$ cat config.mk
export PLATFORM = ihp-sg13g2
export DESIGN_NAME = reg_write_ctrl_flat
export DESIGN_NICKNAME = d
export VERILOG_FILES = /design/src/rtl/reg_write_ctrl_if.sv /design/src/rtl/reg_write_ctrl.sv /design/src/flat_wrapper.sv
export SDC_FILE = /design/constraint.sdc
export NUM_CORES = 1
export LEC_CHECK = 0
export BUFFER_PORTS_ARGS = -buffer_cell sg13g2_buf_2
export CAP_MARGIN = 40
export CORE_AREA = 25 25 199 202
export DETAILED_ROUTE_END_ITERATION = 16
export DIE_AREA = 0 0 224 227
export PLACE_DENSITY = 0.72
export SLEW_MARGIN = 15
export SYNTH_ARGS = -nofsm -noshare
export SYNTH_HDL_FRONTEND = slang
export SYNTH_SLANG_ARGS = --single-unit
$ cat constraint.sdc
create_clock -name CLOCK -period 4.2 [get_ports CLOCK]
set_input_delay 0.21 -clock CLOCK [delete_from_list [all_inputs] [get_ports CLOCK]]
set_output_delay 0.21 -clock CLOCK [all_outputs]
set_load 0.01 [all_outputs]
$ cat src/rtl/reg_write_ctrl_if.sv
// reg_write_ctrl_if: ALU-result and memory-load handshake bundle for reg_write_ctrl.
//   alu_valid/alu_ready/alu_dest/alu_data      ALU result channel
//   mem_valid/mem_ready/mem_dest/mem_data      load result channel
//   mem_op/mem_addr_lo                         load type and byte offset
// master: producer side (drives valid/payload). slave: reg_write_ctrl side (drives readies).
interface reg_write_ctrl_if;
    logic        alu_valid;
    logic        alu_ready;
    logic [4:0]  alu_dest;
    logic [31:0] alu_data;
    logic        mem_valid;
    logic        mem_ready;
    logic [4:0]  mem_dest;
    logic [31:0] mem_data;
    logic [2:0]  mem_op;
    logic [1:0]  mem_addr_lo;

    modport master (
        output alu_valid, alu_dest, alu_data,
        output mem_valid, mem_dest, mem_data, mem_op, mem_addr_lo,
        input  alu_ready, mem_ready
    );

    modport slave (
        input  alu_valid, alu_dest, alu_data,
        input  mem_valid, mem_dest, mem_data, mem_op, mem_addr_lo,
        output alu_ready, mem_ready
    );
endinterface

$ cat src/rtl/reg_write_ctrl.sv
// reg_write_ctrl: write-side initiator for the 32x32 register file. Each cycle issues at most
// one write, chosen from an ALU result or the head of a small load-result FIFO. Loads are
// sign/zero extended or merged (LB/LBU/LH/LHU/LW/LWL/LWR) and mapped to byte-lane enables.
// Ports:
//   CLOCK, RESET        clock (posedge) and synchronous active-high reset
//   bus                 ALU/load handshake bundle (slave modport)
//   dest_addr           registered write address
//   write_datas_in      registered write data
//   writeReg_L          registered write enable, active-low
//   write*_L            registered byte-lane enables, active-low (HighEx = [31:24] .. LowAx = [7:0])
//   busy_mask           bit r set while a queued load targets r (bit 0 never set)
module reg_write_ctrl #(
    parameter int unsigned FIFO_DEPTH   = 2,
    parameter int unsigned STARVE_LIMIT = 3
) (
    input  logic             CLOCK,
    input  logic             RESET,
    reg_write_ctrl_if.slave  bus,
    output logic [4:0]       dest_addr,
    output logic [31:0]      write_datas_in,
    output logic             writeReg_L,
    output logic             writeHighEx_L,
    output logic             writeHighAx_L,
    output logic             writeLowEx_L,
    output logic             writeLowAx_L,
    output logic [31:0]      busy_mask
);
    localparam int unsigned PtrW  = (FIFO_DEPTH > 1) ? $clog2(FIFO_DEPTH) : 1;
    localparam int unsigned CntW  = $clog2(FIFO_DEPTH + 1);
    localparam int unsigned WaitW = (STARVE_LIMIT > 0) ? $clog2(STARVE_LIMIT + 1) : 1;

    localparam logic [2:0] OpLb  = 3'b000;
    localparam logic [2:0] OpLbu = 3'b001;
    localparam logic [2:0] OpLh  = 3'b010;
    localparam logic [2:0] OpLhu = 3'b011;
    localparam logic [2:0] OpLw  = 3'b100;
    localparam logic [2:0] OpLwl = 3'b101;
    localparam logic [2:0] OpLwr = 3'b110;
    localparam logic [2:0] OpNop = 3'b111;

    // Load FIFO storage
    logic [4:0]            fifo_dest_q [FIFO_DEPTH];
    logic [2:0]            fifo_op_q   [FIFO_DEPTH];
    logic [1:0]            fifo_lo_q   [FIFO_DEPTH];
    logic [31:0]           fifo_data_q [FIFO_DEPTH];
    logic [FIFO_DEPTH-1:0] fifo_vld_q;
    logic [PtrW-1:0]       wr_ptr_q, rd_ptr_q;
    logic [CntW-1:0]       count_q, count_d;
    logic [WaitW-1:0]      wait_q, wait_d;

    // Registered write-port outputs; lane_l_q is {HighEx, HighAx, LowEx, LowAx}
    logic [4:0]  dest_q, dest_d;
    logic [31:0] wdata_q, wdata_d;
    logic        we_l_q, we_l_d;
    logic [3:0]  lane_l_q, lane_l_d;

    logic fifo_empty, fifo_full, force_mem, push, pop, alu_sel;

    assign fifo_empty = (count_q == '0);
    assign fifo_full  = (count_q == CntW'(FIFO_DEPTH));
    assign force_mem  = (wait_q >= WaitW'(STARVE_LIMIT)) && !fifo_empty;
    assign alu_sel    = bus.alu_valid && !force_mem;
    assign pop        = !fifo_empty && (force_mem || !bus.alu_valid);
    assign push       = bus.mem_valid && !fifo_full;

    assign bus.alu_ready = !force_mem;
    assign bus.mem_ready = !fifo_full;

    // Head entry, only ever taken from registers so a load needs one cycle in the queue
    logic [4:0]  h_dest;
    logic [2:0]  h_op;
    logic [1:0]  h_lo;
    logic [31:0] h_data;

    assign h_dest = fifo_dest_q[rd_ptr_q];
    assign h_op   = fifo_op_q[rd_ptr_q];
    assign h_lo   = fifo_lo_q[rd_ptr_q];
    assign h_data = fifo_data_q[rd_ptr_q];

    // Load formatting; ld_en is active-high {HighEx, HighAx, LowEx, LowAx}
    logic [31:0] ld_shr, ld_data;
    logic [15:0] ld_half;
    logic [7:0]  ld_byte;
    logic [3:0]  ld_en;

    always_comb begin
        ld_shr  = h_data >> {h_lo, 3'b000};
        ld_byte = ld_shr[7:0];
        ld_half = h_lo[1] ? h_data[31:16] : h_data[15:0];
        ld_data = '0;
        ld_en   = 4'b1111;
        case (h_op)
            OpLb:    ld_data = {{24{ld_byte[7]}}, ld_byte};
            OpLbu:   ld_data = {24'h0, ld_byte};
            OpLh:    ld_data = {{16{ld_half[15]}}, ld_half};
            OpLhu:   ld_data = {16'h0, ld_half};
            OpLw:    ld_data = h_data;
            // 8*(3-b) equals {~b, 3'b000} for a 2-bit b
            OpLwl: begin
                ld_data = h_data << {~h_lo, 3'b000};
                ld_en   = 4'b1111 << ~h_lo;
            end
            OpLwr: begin
                ld_data = ld_shr;
                ld_en   = 4'b1111 >> h_lo;
            end
            default: ld_en = 4'b0000;
        endcase
    end

    // Write-port next state; idle holds address/data and deasserts all enables
    always_comb begin
        dest_d   = dest_q;
        wdata_d  = wdata_q;
        we_l_d   = 1'b1;
        lane_l_d = 4'b1111;
        if (alu_sel) begin
            dest_d  = bus.alu_dest;
            wdata_d = bus.alu_data;
            if (bus.alu_dest != 5'd0) begin
                we_l_d   = 1'b0;
                lane_l_d = 4'b0000;
            end
        end else if (pop && (h_op != OpNop)) begin
            dest_d  = h_dest;
            wdata_d = ld_data;
            if (h_dest != 5'd0) begin
                we_l_d   = 1'b0;
                lane_l_d = ~ld_en;
            end
        end
    end

    always_comb begin
        count_d = count_q;
        case ({push, pop})
            2'b10:   count_d = count_q + CntW'(1);
            2'b01:   count_d = count_q - CntW'(1);
            default: count_d = count_q;
        endcase
    end

    // Starvation counter: counts cycles a present head is passed over, saturating
    always_comb begin
        wait_d = wait_q;
        if (fifo_empty || pop) begin
            wait_d = '0;
        end else if (wait_q < WaitW'(STARVE_LIMIT)) begin
            wait_d = wait_q + WaitW'(1);
        end
    end

    always_ff @(posedge CLOCK) begin
        if (RESET) begin
            wr_ptr_q   <= '0;
            rd_ptr_q   <= '0;
            count_q    <= '0;
            wait_q     <= '0;
            fifo_vld_q <= '0;
            dest_q     <= '0;
            wdata_q    <= '0;
            we_l_q     <= 1'b1;
            lane_l_q   <= 4'b1111;
        end else begin
            if (pop) begin
                fifo_vld_q[rd_ptr_q] <= 1'b0;
                rd_ptr_q             <= rd_ptr_q + PtrW'(1);
            end
            if (push) begin
                fifo_dest_q[wr_ptr_q] <= bus.mem_dest;
                fifo_op_q[wr_ptr_q]   <= bus.mem_op;
                fifo_lo_q[wr_ptr_q]   <= bus.mem_addr_lo;
                fifo_data_q[wr_ptr_q] <= bus.mem_data;
                fifo_vld_q[wr_ptr_q]  <= 1'b1;
                wr_ptr_q              <= wr_ptr_q + PtrW'(1);
            end
            count_q  <= count_d;
            wait_q   <= wait_d;
            dest_q   <= dest_d;
            wdata_q  <= wdata_d;
            we_l_q   <= we_l_d;
            lane_l_q <= lane_l_d;
        end
    end

    always_comb begin
        busy_mask = '0;
        for (int i = 0; i < int'(FIFO_DEPTH); i++) begin
            if (fifo_vld_q[i] && (fifo_dest_q[i] != 5'd0)) begin
                busy_mask[fifo_dest_q[i]] = 1'b1;
            end
        end
    end

    assign dest_addr      = dest_q;
    assign write_datas_in = wdata_q;
    assign writeReg_L     = we_l_q;
    assign writeHighEx_L  = lane_l_q[3];
    assign writeHighAx_L  = lane_l_q[2];
    assign writeLowEx_L   = lane_l_q[1];
    assign writeLowAx_L   = lane_l_q[0];
endmodule
$ cat src/flat_wrapper.sv
// flat-port wrapper written by rule: the top's interface ports become plain ports
module reg_write_ctrl_flat 
#(
    parameter int unsigned FIFO_DEPTH   = 2,
    parameter int unsigned STARVE_LIMIT = 3
)
  (CLOCK, RESET, dest_addr, write_datas_in, writeReg_L, writeHighEx_L, writeHighAx_L, writeLowEx_L, writeLowAx_L, busy_mask, bus_alu_valid, bus_alu_dest, bus_alu_data, bus_mem_valid, bus_mem_dest, bus_mem_data, bus_mem_op, bus_mem_addr_lo, bus_alu_ready, bus_mem_ready);
  reg_write_ctrl_if bus_i ();
  input  logic CLOCK;
  input  logic RESET;
  output logic [4:0] dest_addr;
  output logic [31:0] write_datas_in;
  output logic writeReg_L;
  output logic writeHighEx_L;
  output logic writeHighAx_L;
  output logic writeLowEx_L;
  output logic writeLowAx_L;
  output logic [31:0] busy_mask;
  input wire logic [$bits(bus_i.alu_valid)-1:0] bus_alu_valid;
  input wire logic [$bits(bus_i.alu_dest)-1:0] bus_alu_dest;
  input wire logic [$bits(bus_i.alu_data)-1:0] bus_alu_data;
  input wire logic [$bits(bus_i.mem_valid)-1:0] bus_mem_valid;
  input wire logic [$bits(bus_i.mem_dest)-1:0] bus_mem_dest;
  input wire logic [$bits(bus_i.mem_data)-1:0] bus_mem_data;
  input wire logic [$bits(bus_i.mem_op)-1:0] bus_mem_op;
  input wire logic [$bits(bus_i.mem_addr_lo)-1:0] bus_mem_addr_lo;
  output wire logic [$bits(bus_i.alu_ready)-1:0] bus_alu_ready;
  output wire logic [$bits(bus_i.mem_ready)-1:0] bus_mem_ready;
  assign bus_i.alu_valid = bus_alu_valid;
  assign bus_i.alu_dest = bus_alu_dest;
  assign bus_i.alu_data = bus_alu_data;
  assign bus_i.mem_valid = bus_mem_valid;
  assign bus_i.mem_dest = bus_mem_dest;
  assign bus_i.mem_data = bus_mem_data;
  assign bus_i.mem_op = bus_mem_op;
  assign bus_i.mem_addr_lo = bus_mem_addr_lo;
  assign bus_alu_ready = bus_i.alu_ready;
  assign bus_mem_ready = bus_i.mem_ready;
  reg_write_ctrl #(.FIFO_DEPTH(FIFO_DEPTH), .STARVE_LIMIT(STARVE_LIMIT)) u_core (.CLOCK(CLOCK), .RESET(RESET), .bus(bus_i), .dest_addr(dest_addr), .write_datas_in(write_datas_in), .writeReg_L(writeReg_L), .writeHighEx_L(writeHighEx_L), .writeHighAx_L(writeHighAx_L), .writeLowEx_L(writeLowEx_L), .writeLowAx_L(writeLowAx_L), .busy_mask(busy_mask));
endmodule
## Yosys cells after proc, flatten, opt, wreduce, memory -nomap -nowiden

Memories as Yosys holds them, arrays and structs flattened. A register that Yosys moved wholly into a read port is not among the register bits.
Cells that the tools add are included.

| word-level totals | value |
|---|---|
| memories kept | 4 |
| flip-flop bits (word level) | 50 |
| memory bits (writable) | 84 |
| word-level logic and storage cells | 115 |
| bits of input ports | 83 |

| operators by class | value |
|---|---|
| multiplexer cells | 40 |
| shift operators | 4 |
| reductions and logical operators | 27 |
| bitwise operators | 6 |
| magnitude comparators | 10 |
| equal/unequal tests | 10 |
| $add $sub $neg | 5 |

Memory list:

| memory | depth | bits a word | read ports | clocked after memory_dff | wr ports | line | text |
|---|---|---|---|---|---|---|---|
| u_core.fifo_data_q | 2 | 32 | 1 | 1 | 1 | reg_write_ctrl.sv:45 | `logic [31:0] fifo_data_q [FIFO_DEPTH];` |
| u_core.fifo_dest_q | 2 | 5 | 3 | 1 | 1 | reg_write_ctrl.sv:42 | `logic [4:0] fifo_dest_q [FIFO_DEPTH];` |
| u_core.fifo_op_q | 2 | 3 | 1 | 1 | 1 | reg_write_ctrl.sv:43 | `logic [2:0] fifo_op_q [FIFO_DEPTH];` |
| u_core.fifo_lo_q | 2 | 2 | 1 | 1 | 1 | reg_write_ctrl.sv:44 | `logic [1:0] fifo_lo_q [FIFO_DEPTH];` |

Operators by type and width:

| operator | number |
|---|---|
| 32-bit one-hot mux with 7 select lines | 1 |
| 32-bit 2-to-1 mux | 4 |
| 32-bit bitwise OR | 1 |
| 32-bit by 5-bit << shifter with 32-bit output | 1 |
| 32-bit by 5-bit >> shifter with 32-bit output | 1 |
| 5-bit nonzero test | 4 |
| 1-bit 2-to-1 mux | 19 |
| 16-bit 2-to-1 mux | 1 |
| 4-bit 2-to-1 mux | 4 |
| 5-bit by 6-bit < comparator with 1-bit output (second input constant) | 2 |
| 4-bit one-hot mux with 3 select lines | 1 |
| 1-bit logical AND | 11 |
| 1-bit demux with 5-bit select | 2 |
| 5-bit by 1-bit greater-or-equal comparator with 1-bit output (second input constant) | 2 |
| 5-bit 2-to-1 mux | 2 |
| 3-bit == test (second input constant) | 3 |
| 3-bit by 2-bit == test with 1-bit output (second input constant) | 2 |
| 2-bit 2-to-1 mux | 3 |
| 5-bit OR reduction | 1 |
| 2-bit by 1-bit adder with 2-bit output (second input constant) | 2 |
| 2-bit == test (second input constant) | 2 |
| 1-bit logical NOT | 4 |
| 1-bit by 2-bit < comparator with 1-bit output (second input constant) | 2 |
| 2-bit inverter | 2 |
| other kinds (20) | 25 |

## Longest topological paths before layout

Gate-level depths: netlist (run 1).

| depth | value |
|---|---|
| word-level depth | 10 |
| gate-level depth with buffers | 11 |
| mapped depth without buffers | 6 |

## Worst setup path after synthesis (run 1)

No wires, ideal clock.

| timing | value |
|---|---|
| kind | register to register |
| from | reg with a tool-made name |
| to | reg u_core.wdata_q[29], in the netlist u_core.write_datas_in[29] |
| setup time | 119 ps |
| cell stages (with the launch flop) | 11 |
| data arrival time | 1364 ps |
| buffers on the path | 4 |
| path slack | 2717 ps |
| clock period less this slack | 1483 ps |
| cell sequence | dfrbpq_1 -> buf_16 -> mux2_1 -> buf_4 -> mux2_2 -> mux2_2 -> a221oi_1 -> buf_4 -> buf_8 -> a221oi_1 -> a21o_1 |

RTL lines:

| item | line | text |
|---|---|---|
| end signal, assigned | reg_write_ctrl.sv:180 | `wdata_q <= wdata_d;` |
| end, declared | reg_write_ctrl.sv:53 | `logic [31:0] wdata_q, wdata_d;` |

==> results of run 1 <==
cell usage after synthesis, drive strengths merged, types with 34 or more instances:
library cell,number,area [µm²]
a21oi,38,350
nand3,34,308
mux2,154,2800
a22oi,42,456
nand2,64,464
nor2,44,319
or2,34,308
buf,89,847
o21ai,101,916
dfrbpq,135,6610
placed cells by master (no fill, tap or decap), drive strengths merged, types with 24 or more instances in the layout:
cell type / instances
buf: 270
mux2: 154
dfrbpq: 135
tiehi: 135
o21ai: 101
nand2: 64
nor2: 44
a22oi: 42
a21oi: 38
or2: 34
nand3: 34
inv: 24
worst paths after layout:
check,to,slack (ns),cells after the start
worst max-delay path,u_core.write_datas_in[18],1.80,10
worst min-delay path,u_core.fifo_data_q[0][5],0.04,2
worst max register to register,u_core.write_datas_in[18],1.80,10
worst min register to register,u_core.write_datas_in[16],0.28,2
stage by stage:
stage | hold slack, ns | worst slack, ns | cells | util | instance area (µm²)
floorplan | 0.253 | 2.72 | 1004 | - | 15800
global placement | 0.265 | 1.96 | 1136 | 0.558 | 16800
detailed placement | 0.280 | 1.86 | 1136 | 0.558 | 16800
CTS | 0.00331 | 1.81 | 1195 | 0.611 | 18400
global route | 0.00204 | 1.60 | 1212 | 0.620 | 18700
finish | 0.0376 | 1.80 | 1212 | 0.620 | 18700
layout make-up:
class | instances | area [µm²]
fillers | 1532 | 11400
multi-input cells | 627 | 7240
flip-flops and latches | 135 | 6610
repair buffers | 241 | 2220
clock buffers | 49 | 1500
tie cells | 136 | 987
inverters | 17 | 92.5
clock inverters | 7 | 38.1
kinds of logic after synthesis:
logic type,share of synthesized area
AOI/OAI and AO/OA,0.142
xor gates and xnor gates,0.00294
buffers and inverters,0.0635
DFF,0.447
muxes,0.189
other,0.000980
and+or+nand+nor,0.155
layer usage:
layer | vias to the layer above | track usage | part of all wire
Metal5 | - | 0 | 0.00061
Metal4 | 2 | 0.000517 | 0.031
Metal3 | 177 | 0.153 | 0.48
Metal2 | 3320 | 0.211 | 0.49
Metal1 | 3730 | - | -
sequential cells by signal, summed over array words and instances (netlist names), named ones only:
signal,count
u_core.rd_ptr_q,1
u_core.writeReg_L,1
u_core.dest_addr,5
u_core.write_datas_in,32
u_core.fifo_dest_q,10
u_core.fifo_vld_q,2
u_core.fifo_data_q,64
u_core.lane_l_q,4
u_core.fifo_lo_q,4
u_core.wait_q,2
u_core.fifo_op_q,6
u_core.wr_ptr_q,1
u_core.count_q,2
power by group:
group          switching [mW]  total, mW  internal [mW]
clock network           0.473       1.61           1.13
logic                   0.533       1.03          0.495
registers               0.148       2.27           2.12
==> load_flow_metrics.sql, run 1 <==
INSERT INTO impl_metrics (metric_group, metric, value, unit) VALUES
('sta', 'period_minus_slack', '2.40', 'ns'),
('sta', 'report.final.hold_viol_count', '0', ''),
('sta', 'setup-tns-final', '0', 'ns'),
('sta', 'final-setup-viol-count', '0', ''),
('sta', 'fin_crit_sh', '0.572', ''),
('sta', 'drv_fanout', '1', ''),
('setup_path', 'critPathLaunchType', 'flop', ''),
('clock_tree', 'post_cts_resize_count', '0', ''),
('sta', 'max_freq', '0.416', 'GHz'),
('setup_path', 'timing.critical_path.to_type', 'flop', ''),
('global_route', 'grt-ovfl-total', '0', ''),
('sta', 'timing.slew.headroom', '0.735', ''),
('synthesis', 'syn-mean-instance-area', '17.0', 'µm²'),
('synthesis', 'synth_area', '14800', 'µm²'),
('setup_path', 'cp.buffers_inverters', '4', ''),
('setup_path', 'crit_fanout', '8', ''),
('die', 'floorplan.io_pins', '159', ''),
('detailed_routing', 'ant_nets_after_route', '0', ''),
('synthesis', 'yosysWarningCount', '1', ''),
('die', 'die_x', '224', 'µm'),
('pwr', 'power.total', '4.90', 'mW'),
('detailed_routing', 'wirelength_metal2', '16900', 'µm'),
('clock_tree', 'clk_root_buffer_cell', 'buf_8', ''),
('synthesis', 'synth_cell_type_count', '36', ''),
('synthesis', 'netlist_instances', '870', ''),
('detailed_routing', 'post_drt_via_cell_ratio', '5.96', ''),
('clock_tree', 'clk_pin_slew', '0.03', 'ns'),
('clock_tree', 'clockBufferDepth', '3', ''),
('detailed_routing', 'drt_first_pass_iters', '5', ''),
('pwr', 'p_per_area', '262', 'nW/µm²'),
('placement', 'placed_wire_length_estimate', '27900', 'µm'),
('clock_tree', 'cts.sink_count', '135', ''),
('sta', 'worst_pin_slew', '0.664', 'ns'),
('setup_path', 'critical_path_s_largest_stage_delay', '0.40', 'ns'),
('worst_hold_path', 'min-delay-start', 'bus_mem_data[5]', ''),
('layout', 'antenna_cells_inserted', '0', ''),
('layout', 'nets', '1290', ''),
('die', 'fp-row-count', '46', ''),
('detailed_routing', 'detailroute.via_count', '7229', ''),
('clock_tree', 'cts_inserted_buffers', '49', ''),
('global_route', 'grt_pass1_vias', '7544', ''),
('status', 'failing_checks', 'fanout limit', ''),
('clock_tree', 'clk-insertion-delay-late', '0.38', 'ns'),
('clock_tree', 'cts.repair_timing.setup_buffer_count', '0', ''),
('sta', 'report.final.slew_viol_count', '0', ''),
('die', 'taps', '0', ''),
('detailed_routing', 'routed-wl-metal4', '1080', 'µm'),
('detailed_routing', 'routedWlPerCell', '28.4', 'µm'),
('detailed_routing', 'detail_route.wirelength', '34500', 'µm'),
('setup_path', 'cp_top_family', 'buffers and inverters', ''),
('layout', 'flow.area_growth_from_synthesis', '26.2', '%'),
('pwr', 'p_leak', '847', 'nW'),
('detailed_routing', 'drt_iter0_drc', '556', ''),
('clock_tree', 'tritoncts', 'done', ''),
('synthesis', 'postSynth.topFlopCell', 'dfrbpq_1', ''),
('setup_path', 'timing.critical_path.mode_cell', 'buf_1', ''),
('die', 'start_util', '0.491', ''),
('setup_path', 'class_of_the_most_critical_setup_path', 'flop to flop', ''),
('clock_tree', 'h_tree_levels', '5', ''),
('global_route', 'grtUsageTotal', '0.0896', ''),
('placement', 'gp_routability_congestion', '0.558', ''),
('die', 'fp.coreArea', '30100', 'µm²'),
('sta', 'finClkSkew', '0.0194', 'ns'),
('pwr', 'ir_drop', '4.73', 'mV'),
('global_route', 'number_of_antenna_violations_at_the_first_check_in_global_routing', '0', ''),
('status', 'result_of_the_run', 'finished, violations left', ''),
('setup_path', 'crit_path_cell_trace', 'buf_1 -> buf_1 -> buf_1 -> mux2_1 -> mux2_1 -> mux2_2 -> a221oi_1 -> buf_1 -> and3_1 -> o21ai_1', ''),
('sta', 'unrepaired_setup_endpoints_after_global_routing', 'false', ''),
('synthesis', 'synth_seq_area_share', '0.447', ''),
('global_route', 'grt_max_degree', '17', ''),
('detailed_routing', 'routed-wl-metal3', '16400', 'µm'),
('layout', 'final_layout_size_suffix_gt1_frac', '0.177', ''),
('setup_path', 'timing.critical_path.required', '4.44', 'ns'),
('flow_run', 'cap_violations', '0', ''),
('global_route', 'grt_first_pass_wirelength', '52700', 'µm'),
('setup_path', 'critPathArrivalTime', '2.65', 'ns'),
('die', 'die_area', '50800', 'µm²'),
('worst_hold_path', 'hold_path_class', 'primary input to flop', ''),
('detailed_routing', 'drt_drc_violations_left', '0', ''),
('clock_tree', 'hold_buffers', '3', ''),
('die', 'fp.dieH', '227', 'µm'),
('synthesis', 'synth_seq_cells', '135', ''),
('setup_path', 'worst_path_max_delay_cell', 'a221oi_1', ''),
('placement', 'portBuffers', '157', '');
Note: power is estimated with default switching activity, not from simulation.
==> run 2, diff against run 1 <==
--- a/config.mk
+++ b/config.mk
@@ -5,11 +5,12 @@
 export SDC_FILE = /design/constraint.sdc
 export NUM_CORES = 1
 export LEC_CHECK = 0
+export ABC_AREA = 1
 export BUFFER_PORTS_ARGS = -buffer_cell sg13g2_buf_2
 export CAP_MARGIN = 40
-export CORE_AREA = 25 25 199 202
+export CORE_AREA = 25 25 205 208
 export DETAILED_ROUTE_END_ITERATION = 16
-export DIE_AREA = 0 0 224 227
+export DIE_AREA = 0 0 230 233
 export PLACE_DENSITY = 0.72
 export SLEW_MARGIN = 15
 export SYNTH_ARGS = -nofsm -noshare
==> constraint.sdc (replaced) <==
create_clock -name CLOCK -period 2.35 [get_ports CLOCK]
set_input_delay 0.1175 -clock CLOCK [delete_from_list [all_inputs] [get_ports CLOCK]]
set_output_delay 0.1175 -clock CLOCK [all_outputs]
set_load 0.01 [all_outputs]
==> run 2 against run 1 <==
  * The run still ends with fanout limit unresolved
  * Critical path type unchanged
  * Count of clock-buffer cells in the layout unchanged
  * Die area rose by 5.4%
  * Sequential share of layout area down 3.0 points
  * Setup slack worse by 1.3 ns
  * Utilization rose by 0.57 points
  * Largest power group unchanged
  * Via count up 25%
==> load_flow_metrics.sql, run 2 <==
INSERT INTO impl_metrics (metric_group, metric, value, unit) VALUES
('detailed_routing', 'routed-wl-metal4', '1440', 'µm'),
('layout', 'final_layout_size_suffix_gt1_frac', '0.161', ''),
('global_route', 'number_of_antenna_violations_at_the_first_check_in_global_routing', '0', ''),
('die', 'floorplan.io_pins', '159', ''),
('die', 'taps', '0', ''),
('sta', 'timing.slew.headroom', '0.865', ''),
('sta', 'period_minus_slack', '1.90', 'ns'),
('layout', 'nets', '1752', ''),
('detailed_routing', 'routedWlPerCell', '22.6', 'µm'),
('sta', 'drv_fanout', '1', ''),
('pwr', 'ir_drop', '11.9', 'mV'),
('sta', 'worst_pin_slew', '0.338', 'ns'),
('global_route', 'grtUsageTotal', '0.0921', ''),
('detailed_routing', 'drt_drc_violations_left', '0', ''),
('clock_tree', 'cts_inserted_buffers', '49', ''),
('detailed_routing', 'drt_first_pass_iters', '5', ''),
('sta', 'setup-tns-final', '0', 'ns'),
('clock_tree', 'clk-insertion-delay-late', '0.37', 'ns'),
('sta', 'max_freq', '0.525', 'GHz'),
('layout', 'reg_with_most_ffs', 'u_core.fifo_data_q', ''),
('global_route', 'grt_max_degree', '17', ''),
('synthesis', 'post-synth-top-area-fraction', '0.416', ''),
('die', 'die_area', '53600', 'µm²'),
('sta', 'fin_ws', '0.447', 'ns'),
('global_route', 'grt_first_pass_wirelength', '57900', 'µm'),
('setup_path', 'critPathArrivalTime', '2.14', 'ns'),
('placement', 'portBuffers', '157', ''),
('clock_tree', 'clockBufferDepth', '3', ''),
('layout', 'layout_common_cells', 'nand2_1 (423), buf_2 (160), o21ai_1 (158)', ''),
('die', 'die_x', '230', 'µm'),
('detailed_routing', 'ant_nets_after_route', '0', ''),
('synthesis', 'syn-mean-instance-area', '12.6', 'µm²'),
('synthesis', 'postSynth.topFlopCell', 'dfrbpq_1', ''),
('synthesis', 'synth_seq_cells', '135', ''),
('setup_path', 'class_of_the_most_critical_setup_path', 'flop to flop', ''),
('synthesis', 'synth_seq_area_share', '0.416', ''),
('detailed_routing', 'detail_route.wirelength', '37800', 'µm'),
('die', 'fp.dieH', '233', 'µm'),
('sta', 'final-setup-viol-count', '0', ''),
('setup_path', 'timing.critical_path.to_type', 'flop', ''),
('synthesis', 'synth.area.top_cells', 'dfrbpq_1 (42%), nand2_1 (19%), o21ai_1 (9.0%)', ''),
('sta', 'unrepaired_setup_endpoints_after_global_routing', 'false', ''),
('synthesis', 'yosysTopAreaCell', 'dfrbpq_1', ''),
('pwr', 'p_per_area', '402', 'nW/µm²'),
('sta', 'report.final.hold_viol_count', '0', ''),
('status', 'failing_checks', 'fanout limit', ''),
('layout', 'flow.area_growth_from_synthesis', '28.4', '%'),
('die', 'start_util', '0.488', ''),
('clock_tree', 'clk_pin_slew', '0.03', 'ns'),
('worst_hold_path', 'hold_path_class', 'primary input to flop', ''),
('sta', 'fin_crit_sh', '0.810', ''),
('clock_tree', 'clk_root_buffer_cell', 'buf_8', ''),
('layout', 'largest_register_ff_count', '64', ''),
('synthesis', 'netlist_instances', '1258', ''),
('detailed_routing', 'wirelength_metal2', '18300', 'µm'),
('synthesis', 'synth_cell_type_count', '31', ''),
('layout', 'mostFrequentLayoutCell', 'nand2_1', ''),
('detailed_routing', 'drt_iter0_drc', '523', ''),
('synthesis', 'synth_area', '15900', 'µm²'),
('die', 'fp.coreArea', '32600', 'µm²'),
('detailed_routing', 'post_drt_via_cell_ratio', '5.39', ''),
('die', 'fp-row-count', '48', ''),
('layout', 'antenna_cells_inserted', '0', ''),
('clock_tree', 'h_tree_levels', '5', ''),
('flow_run', 'cap_violations', '0', ''),
('clock_tree', 'tritoncts', 'done', ''),
('global_route', 'grt_pass1_vias', '9143', ''),
('placement', 'pre_cts_ws', '0.511', 'ns'),
('clock_tree', 'post_cts_resize_count', '0', ''),
('global_route', 'grt-ovfl-total', '0', ''),
('detailed_routing', 'detailroute.via_count', '9027', ''),
('synthesis', 'most_common_cell_in_the_synthesized_netlist', 'nand2_1', ''),
('clock_tree', 'cts.sink_count', '135', ''),
('synthesis', 'yosysWarningCount', '1', ''),
('setup_path', 'timing.critical_path.required', '2.59', 'ns'),
('status', 'result_of_the_run', 'finished, violations left', ''),
('pwr', 'p_leak', '872', 'nW'),
('placement', 'gp_routability_congestion', '0.528', ''),
('placement', 'placed_wire_length_estimate', '30400', 'µm'),
('worst_hold_path', 'min-delay-start', 'bus_alu_data[8]', ''),
('sta', 'report.final.slew_viol_count', '0', ''),
('synthesis', 'most_instantiated_cells_after_synthesis', 'nand2_1 (423), o21ai_1 (158), dfrbpq_1 (135), nor2_1 (117), inv_1 (107)', ''),
('setup_path', 'crit_fanout', '8', ''),
('detailed_routing', 'routed-wl-metal3', '18100', 'µm'),
('setup_path', 'critPathLaunchType', 'flop', ''),
('sta', 'finClkSkew', '0.00634', 'ns');
## run 2: worst max-delay path, cell delays in order, from the launching register on
cell and delay [ns]:
dfrbpq_1 0.28, buf_1 0.18, nand2_2 0.07, o21ai_1 0.13, buf_1 0.24, buf_1 0.24, nand2_2 0.22, a21oi_1 0.16
nor2_1 0.07, nand2_1 0.04, nand2_1 0.06, a21oi_1 0.07
## run 2: through the flow
stage               utilization  instances  instance area [µm²]  hold WS, ns  power (mW)
finish                    0.626       1674                20400       0.0266        8.20
global route              0.626       1674                20400       0.0159        8.56
CTS                       0.626       1674                20400       0.0128        8.22
detailed placement        0.555       1571                18100        0.271        5.28
floorplan                     -       1392                16900        0.242        4.85
global placement          0.555       1570                18100        0.263        5.24
## run 2: logic make-up after synthesis
kind of cell,synth area share
simple gates,0.347
compound gates,0.138
flops,0.416
other cells,0.000914
buf+inv,0.0984
## run 2: path summary, 6_finish.rpt
path                                    end  slack [ns]  cells after the start
setup / recovery  u_core.write_datas_in[13]        0.45                     11
hold / removal     u_core.write_datas_in[8]        0.03                      5
setup reg to reg  u_core.write_datas_in[13]        0.45                     11
hold reg to reg            u_core.wait_q[0]        0.28                      1
## run 2: repair_timing
item	4_1_cts	5_1_grt
hold buffers	47	0
setup buffers	0	0
endpoints found under the hold margin	92	0
## run 2: cell type report
type	count	area, µm²
Timing Repair Buffer	303	2920
Sequential cell	135	6610
Tie cell	136	987
Inverter	112	644
Clock buffer	49	1500
Multi-Input combinational cell	932	7690
Clock inverter	7	38.1
Fill cell	1816	12200
## run 2: power by group
part | total [mW] | internal, mW | switching, mW
registers | 3.78 | 3.62 | 0.161
clock network | 2.88 | 2.02 | 0.850
logic | 1.55 | 0.551 | 0.997
## run 2: per-layer routing
| metal | share of wire | track usage |
|---|---|---|
| Metal3 | 0.48 | 0.162 |
| Metal2 | 0.48 | 0.208 |
| Metal5 | 0.00071 | 0 |
| Metal4 | 0.038 | 0.00178 |
==> run 3, diff against run 2 <==
--- a/config.mk
+++ b/config.mk
@@ -11,7 +11,7 @@
 export CORE_AREA = 25 25 205 208
 export DETAILED_ROUTE_END_ITERATION = 16
 export DIE_AREA = 0 0 230 233
-export PLACE_DENSITY = 0.72
+export PLACE_DENSITY = 0.75
 export SLEW_MARGIN = 15
 export SYNTH_ARGS = -nofsm -noshare
 export SYNTH_HDL_FRONTEND = slang
==> constraint.sdc (replaced) <==
create_clock -name CLOCK -period 1.7 [get_ports CLOCK]
set_input_delay 0.085 -clock CLOCK [delete_from_list [all_inputs] [get_ports CLOCK]]
set_output_delay 0.085 -clock CLOCK [all_outputs]
set_load 0.01 [all_outputs]
==> run 3 against run 2 <==
  * Final area rose by 4.5%
  * Clock skew rose by 0.013 ns
  * Sequential power rose by 39%
  * Die area did not move
  * Global-route usage rose by 0.50 points
  * Worst hold slack improved by 0.015 ns
  * Maximum frequency rose by 18%
  * Total power rose by 41%
  * Clock power rose by 39%
  * Critical endpoint is now u_core.write_datas_in[4]
  * The run still ends with fanout limit unresolved
==> load_flow_metrics.sql, run 3 (synthesis results as in run 2) <==
INSERT INTO impl_metrics (metric_group, metric, value, unit) VALUES
('pwr', 'switchingPower', '2.87', 'mW'),
('layout', 'postLayoutCoreUtil', '0.654', ''),
('setup_path', 'crit_fanout', '8', ''),
('placement', 'gp_routability_congestion', '0.523', ''),
('pwr', 'power.share.switching', '0.248', ''),
('clock_tree', 'clockBufferDepth', '3', ''),
('global_route', 'grt_max_degree', '17', ''),
('status', 'result_of_the_run', 'finished, violations left', ''),
('pwr', 'intPower', '8.69', 'mW'),
('sta', 'final-setup-viol-count', '0', ''),
('placement', 'pre_cts_ws', '0.0157', 'ns'),
('layout', 'nets', '1815', ''),
('worst_hold_path', 'hold_path_class', 'primary input to flop', ''),
('layout', 'antenna_cells_inserted', '0', ''),
('die', 'start_util', '0.488', ''),
('clock_tree', 'clk_pin_slew', '0.03', 'ns'),
('setup_path', 'timing.reg2reg.setup_slack', '0.08', 'ns'),
('die', 'floorplan.io_pins', '159', ''),
('sta', 'max_freq', '0.619', 'GHz'),
('detailed_routing', 'ant_nets_after_route', '0', ''),
('setup_path', 'timing.critical_path.to_type', 'flop', ''),
('status', 'failing_checks', 'fanout limit', ''),
('placement', 'placed_wire_length_estimate', '31100', 'µm'),
('setup_path', 'worst_path_max_delay_cell', 'dfrbpq_2', ''),
('global_route', 'grt_pass1_vias', '9522', ''),
('sta', 'unrepaired_setup_endpoints_after_global_routing', 'true', ''),
('sta', 'period_minus_slack', '1.62', 'ns'),
('detailed_routing', 'drt_first_pass_iters', '5', ''),
('sta', 'worst_pin_slew', '0.335', 'ns'),
('clock_tree', 'clk-insertion-delay-late', '0.38', 'ns'),
('flow_run', 'cap_violations', '0', ''),
('layout', 'final_design_area_no_fill', '21300', 'µm²'),
('layout', 'layout_common_cells', 'nand2_1 (420), buf_2 (177), o21ai_1 (158)', ''),
('layout', 'largest_register_ff_count', '64', ''),
('sta', 'report.final.hold_viol_count', '0', ''),
('setup_path', 'critPathLaunchType', 'flop', ''),
('global_route', 'number_of_antenna_violations_at_the_first_check_in_global_routing', '0', ''),
('layout', 'flow.area_growth_from_synthesis', '34.2', '%'),
('clock_tree', 'h_tree_levels', '5', ''),
('die', 'die_area', '53600', 'µm²'),
('detailed_routing', 'detail_route.wirelength', '39700', 'µm'),
('sta', 'setup-tns-final', '0', 'ns'),
('pwr', 'power_frac_seq', '0.454', ''),
('pwr', 'p_leak', '847', 'nW'),
('detailed_routing', 'post_drt_via_cell_ratio', '5.40', ''),
('clock_tree', 'cts.sink_count', '135', ''),
('global_route', 'grt-ovfl-total', '0', ''),
('placement', 'placement.cell_area', '18500', 'µm²'),
('detailed_routing', 'detailroute.via_count', '9375', ''),
('sta', 'hold_ws', '0.0418', 'ns'),
('sta', 'fin_ws', '0.0839', 'ns'),
('detailed_routing', 'routedWlPerCell', '22.9', 'µm'),
('sta', 'fin_crit_sh', '0.951', ''),
('setup_path', 'critical_path_s_largest_stage_delay', '0.22', 'ns'),
('pwr', 'ir_drop', '10.9', 'mV'),
('global_route', 'grt_first_pass_wirelength', '61000', 'µm'),
('setup_path', 'critPathArrivalTime', '1.87', 'ns'),
('setup_path', 'timing.critical_path.mode_cell', 'nand2_1', ''),
('die', 'fp.dieH', '233', 'µm'),
('die', 'taps', '0', ''),
('detailed_routing', 'drt_drc_violations_left', '0', ''),
('clock_tree', 'tritoncts', 'done', ''),
('setup_path', 'class_of_the_most_critical_setup_path', 'flop to flop', ''),
('layout', 'final_layout_size_suffix_gt1_frac', '0.174', ''),
('sta', 'finClkSkew', '0.0196', 'ns'),
('sta', 'report.final.slew_viol_count', '0', ''),
('pwr', 'share_clk_of_total_power', '0.347', ''),
('clock_tree', 'clk_root_buffer_cell', 'buf_8', ''),
('layout', 'mostFrequentLayoutCell', 'nand2_1', ''),
('clock_tree', 'cts_inserted_buffers', '49', ''),
('sta', 'timing.slew.headroom', '0.867', ''),
('detailed_routing', 'drt_iter0_drc', '622', ''),
('setup_path', 'crit_path_cell_trace', 'buf_8 -> inv_8 -> buf_1 -> nand2_1 -> nand2_2 -> nand2_2 -> nor3_2 -> buf_2 -> buf_1 -> a21o_1 -> nand2_1 -> nand2_1 -> nand2_1 -> a21oi_1', ''),
('placement', 'portBuffers', '157', ''),
('setup_path', 'timing.critical_path.required', '1.95', 'ns'),
('pwr', 'p_per_area', '542', 'nW/µm²'),
('layout', 'reg_with_most_ffs', 'u_core.fifo_data_q', ''),
('sta', 'drv_fanout', '1', ''),
('die', 'fp.coreArea', '32600', 'µm²'),
('die', 'die_x', '230', 'µm'),
('pwr', 'combPwrFrac', '0.199', ''),
('die', 'fp-row-count', '48', ''),
('global_route', 'grtUsageTotal', '0.0971', '');
==> run 3: cell count changes in the layout (fill, tap and decap cells not counted) <==
cell / delta
dlygate4sd3_1: +29
buf_2: +17
buf_8: +7
buf_1: +5
buf_4: +5
nand2_1: -3
nand2_2: +3
dfrbpq_1: -1
dfrbpq_2: +1
==> run 3: routing by layer <==
layer	up-vias	global-route usage	wire length, µm
Metal5	-	0	17
Metal4	6	0.000567	1320
Metal3	266	0.167	18900
Metal2	4203	0.226	19500
Metal1	4900	-	-
==> run 3: power groups by stage <==
stage	Combinational [mW]	Sequential, mW	Clock (mW)
CTS	2.24	5.25	4.03
global route	2.56	5.29	4.19
finish	2.30	5.25	4.01
global placement	2.06	5.26	0
floorplan	1.51	5.19	0
detailed placement	2.12	5.28	0
==> run 3: final timing paths <==
check	startpoint	to	cells after the start
max	flop	u_core.write_datas_in[4]	14
min reg2reg	u_core.wait_q[0]	u_core.wait_q[0]	1
min	bus_alu_data[27]	u_core.write_datas_in[27]	5
max reg2reg	flop	u_core.write_datas_in[4]	14
==> run 3: critical path, delay by kind of cell (launching register included) <==
family          cells  cell delay (ns)
compound gates      2             0.21
simple gates        7             0.55
buf+inv             5             0.54
flops               1             0.22
==> run 3: repair_timing <==
item | in CTS | in global routing
gates resized for setup | 0 | 8
setup buffers | 0 | 6
hold endpoints to repair | 120 | 3
endpoints found under the setup margin | 0 | 32
hold buffers | 73 | 3
==> run 3: per-stage QoR <==
step	instances	power, mW
finish	1737	11.6
global placement	1599	7.33
floorplan	1392	6.70
detailed placement	1599	7.39
global route	1737	12.0
CTS	1728	11.5
==> run 3: cell type report <==
type                            count  area (µm²)
Fill cell                        1712       11300
Multi-Input combinational cell    932        7700
Sequential cell                   135        6620
Timing Repair Buffer              366        3820
Clock buffer                       49        1500
Tie cell                          136         987
Inverter                          112         644
Clock inverter                      7        38.1
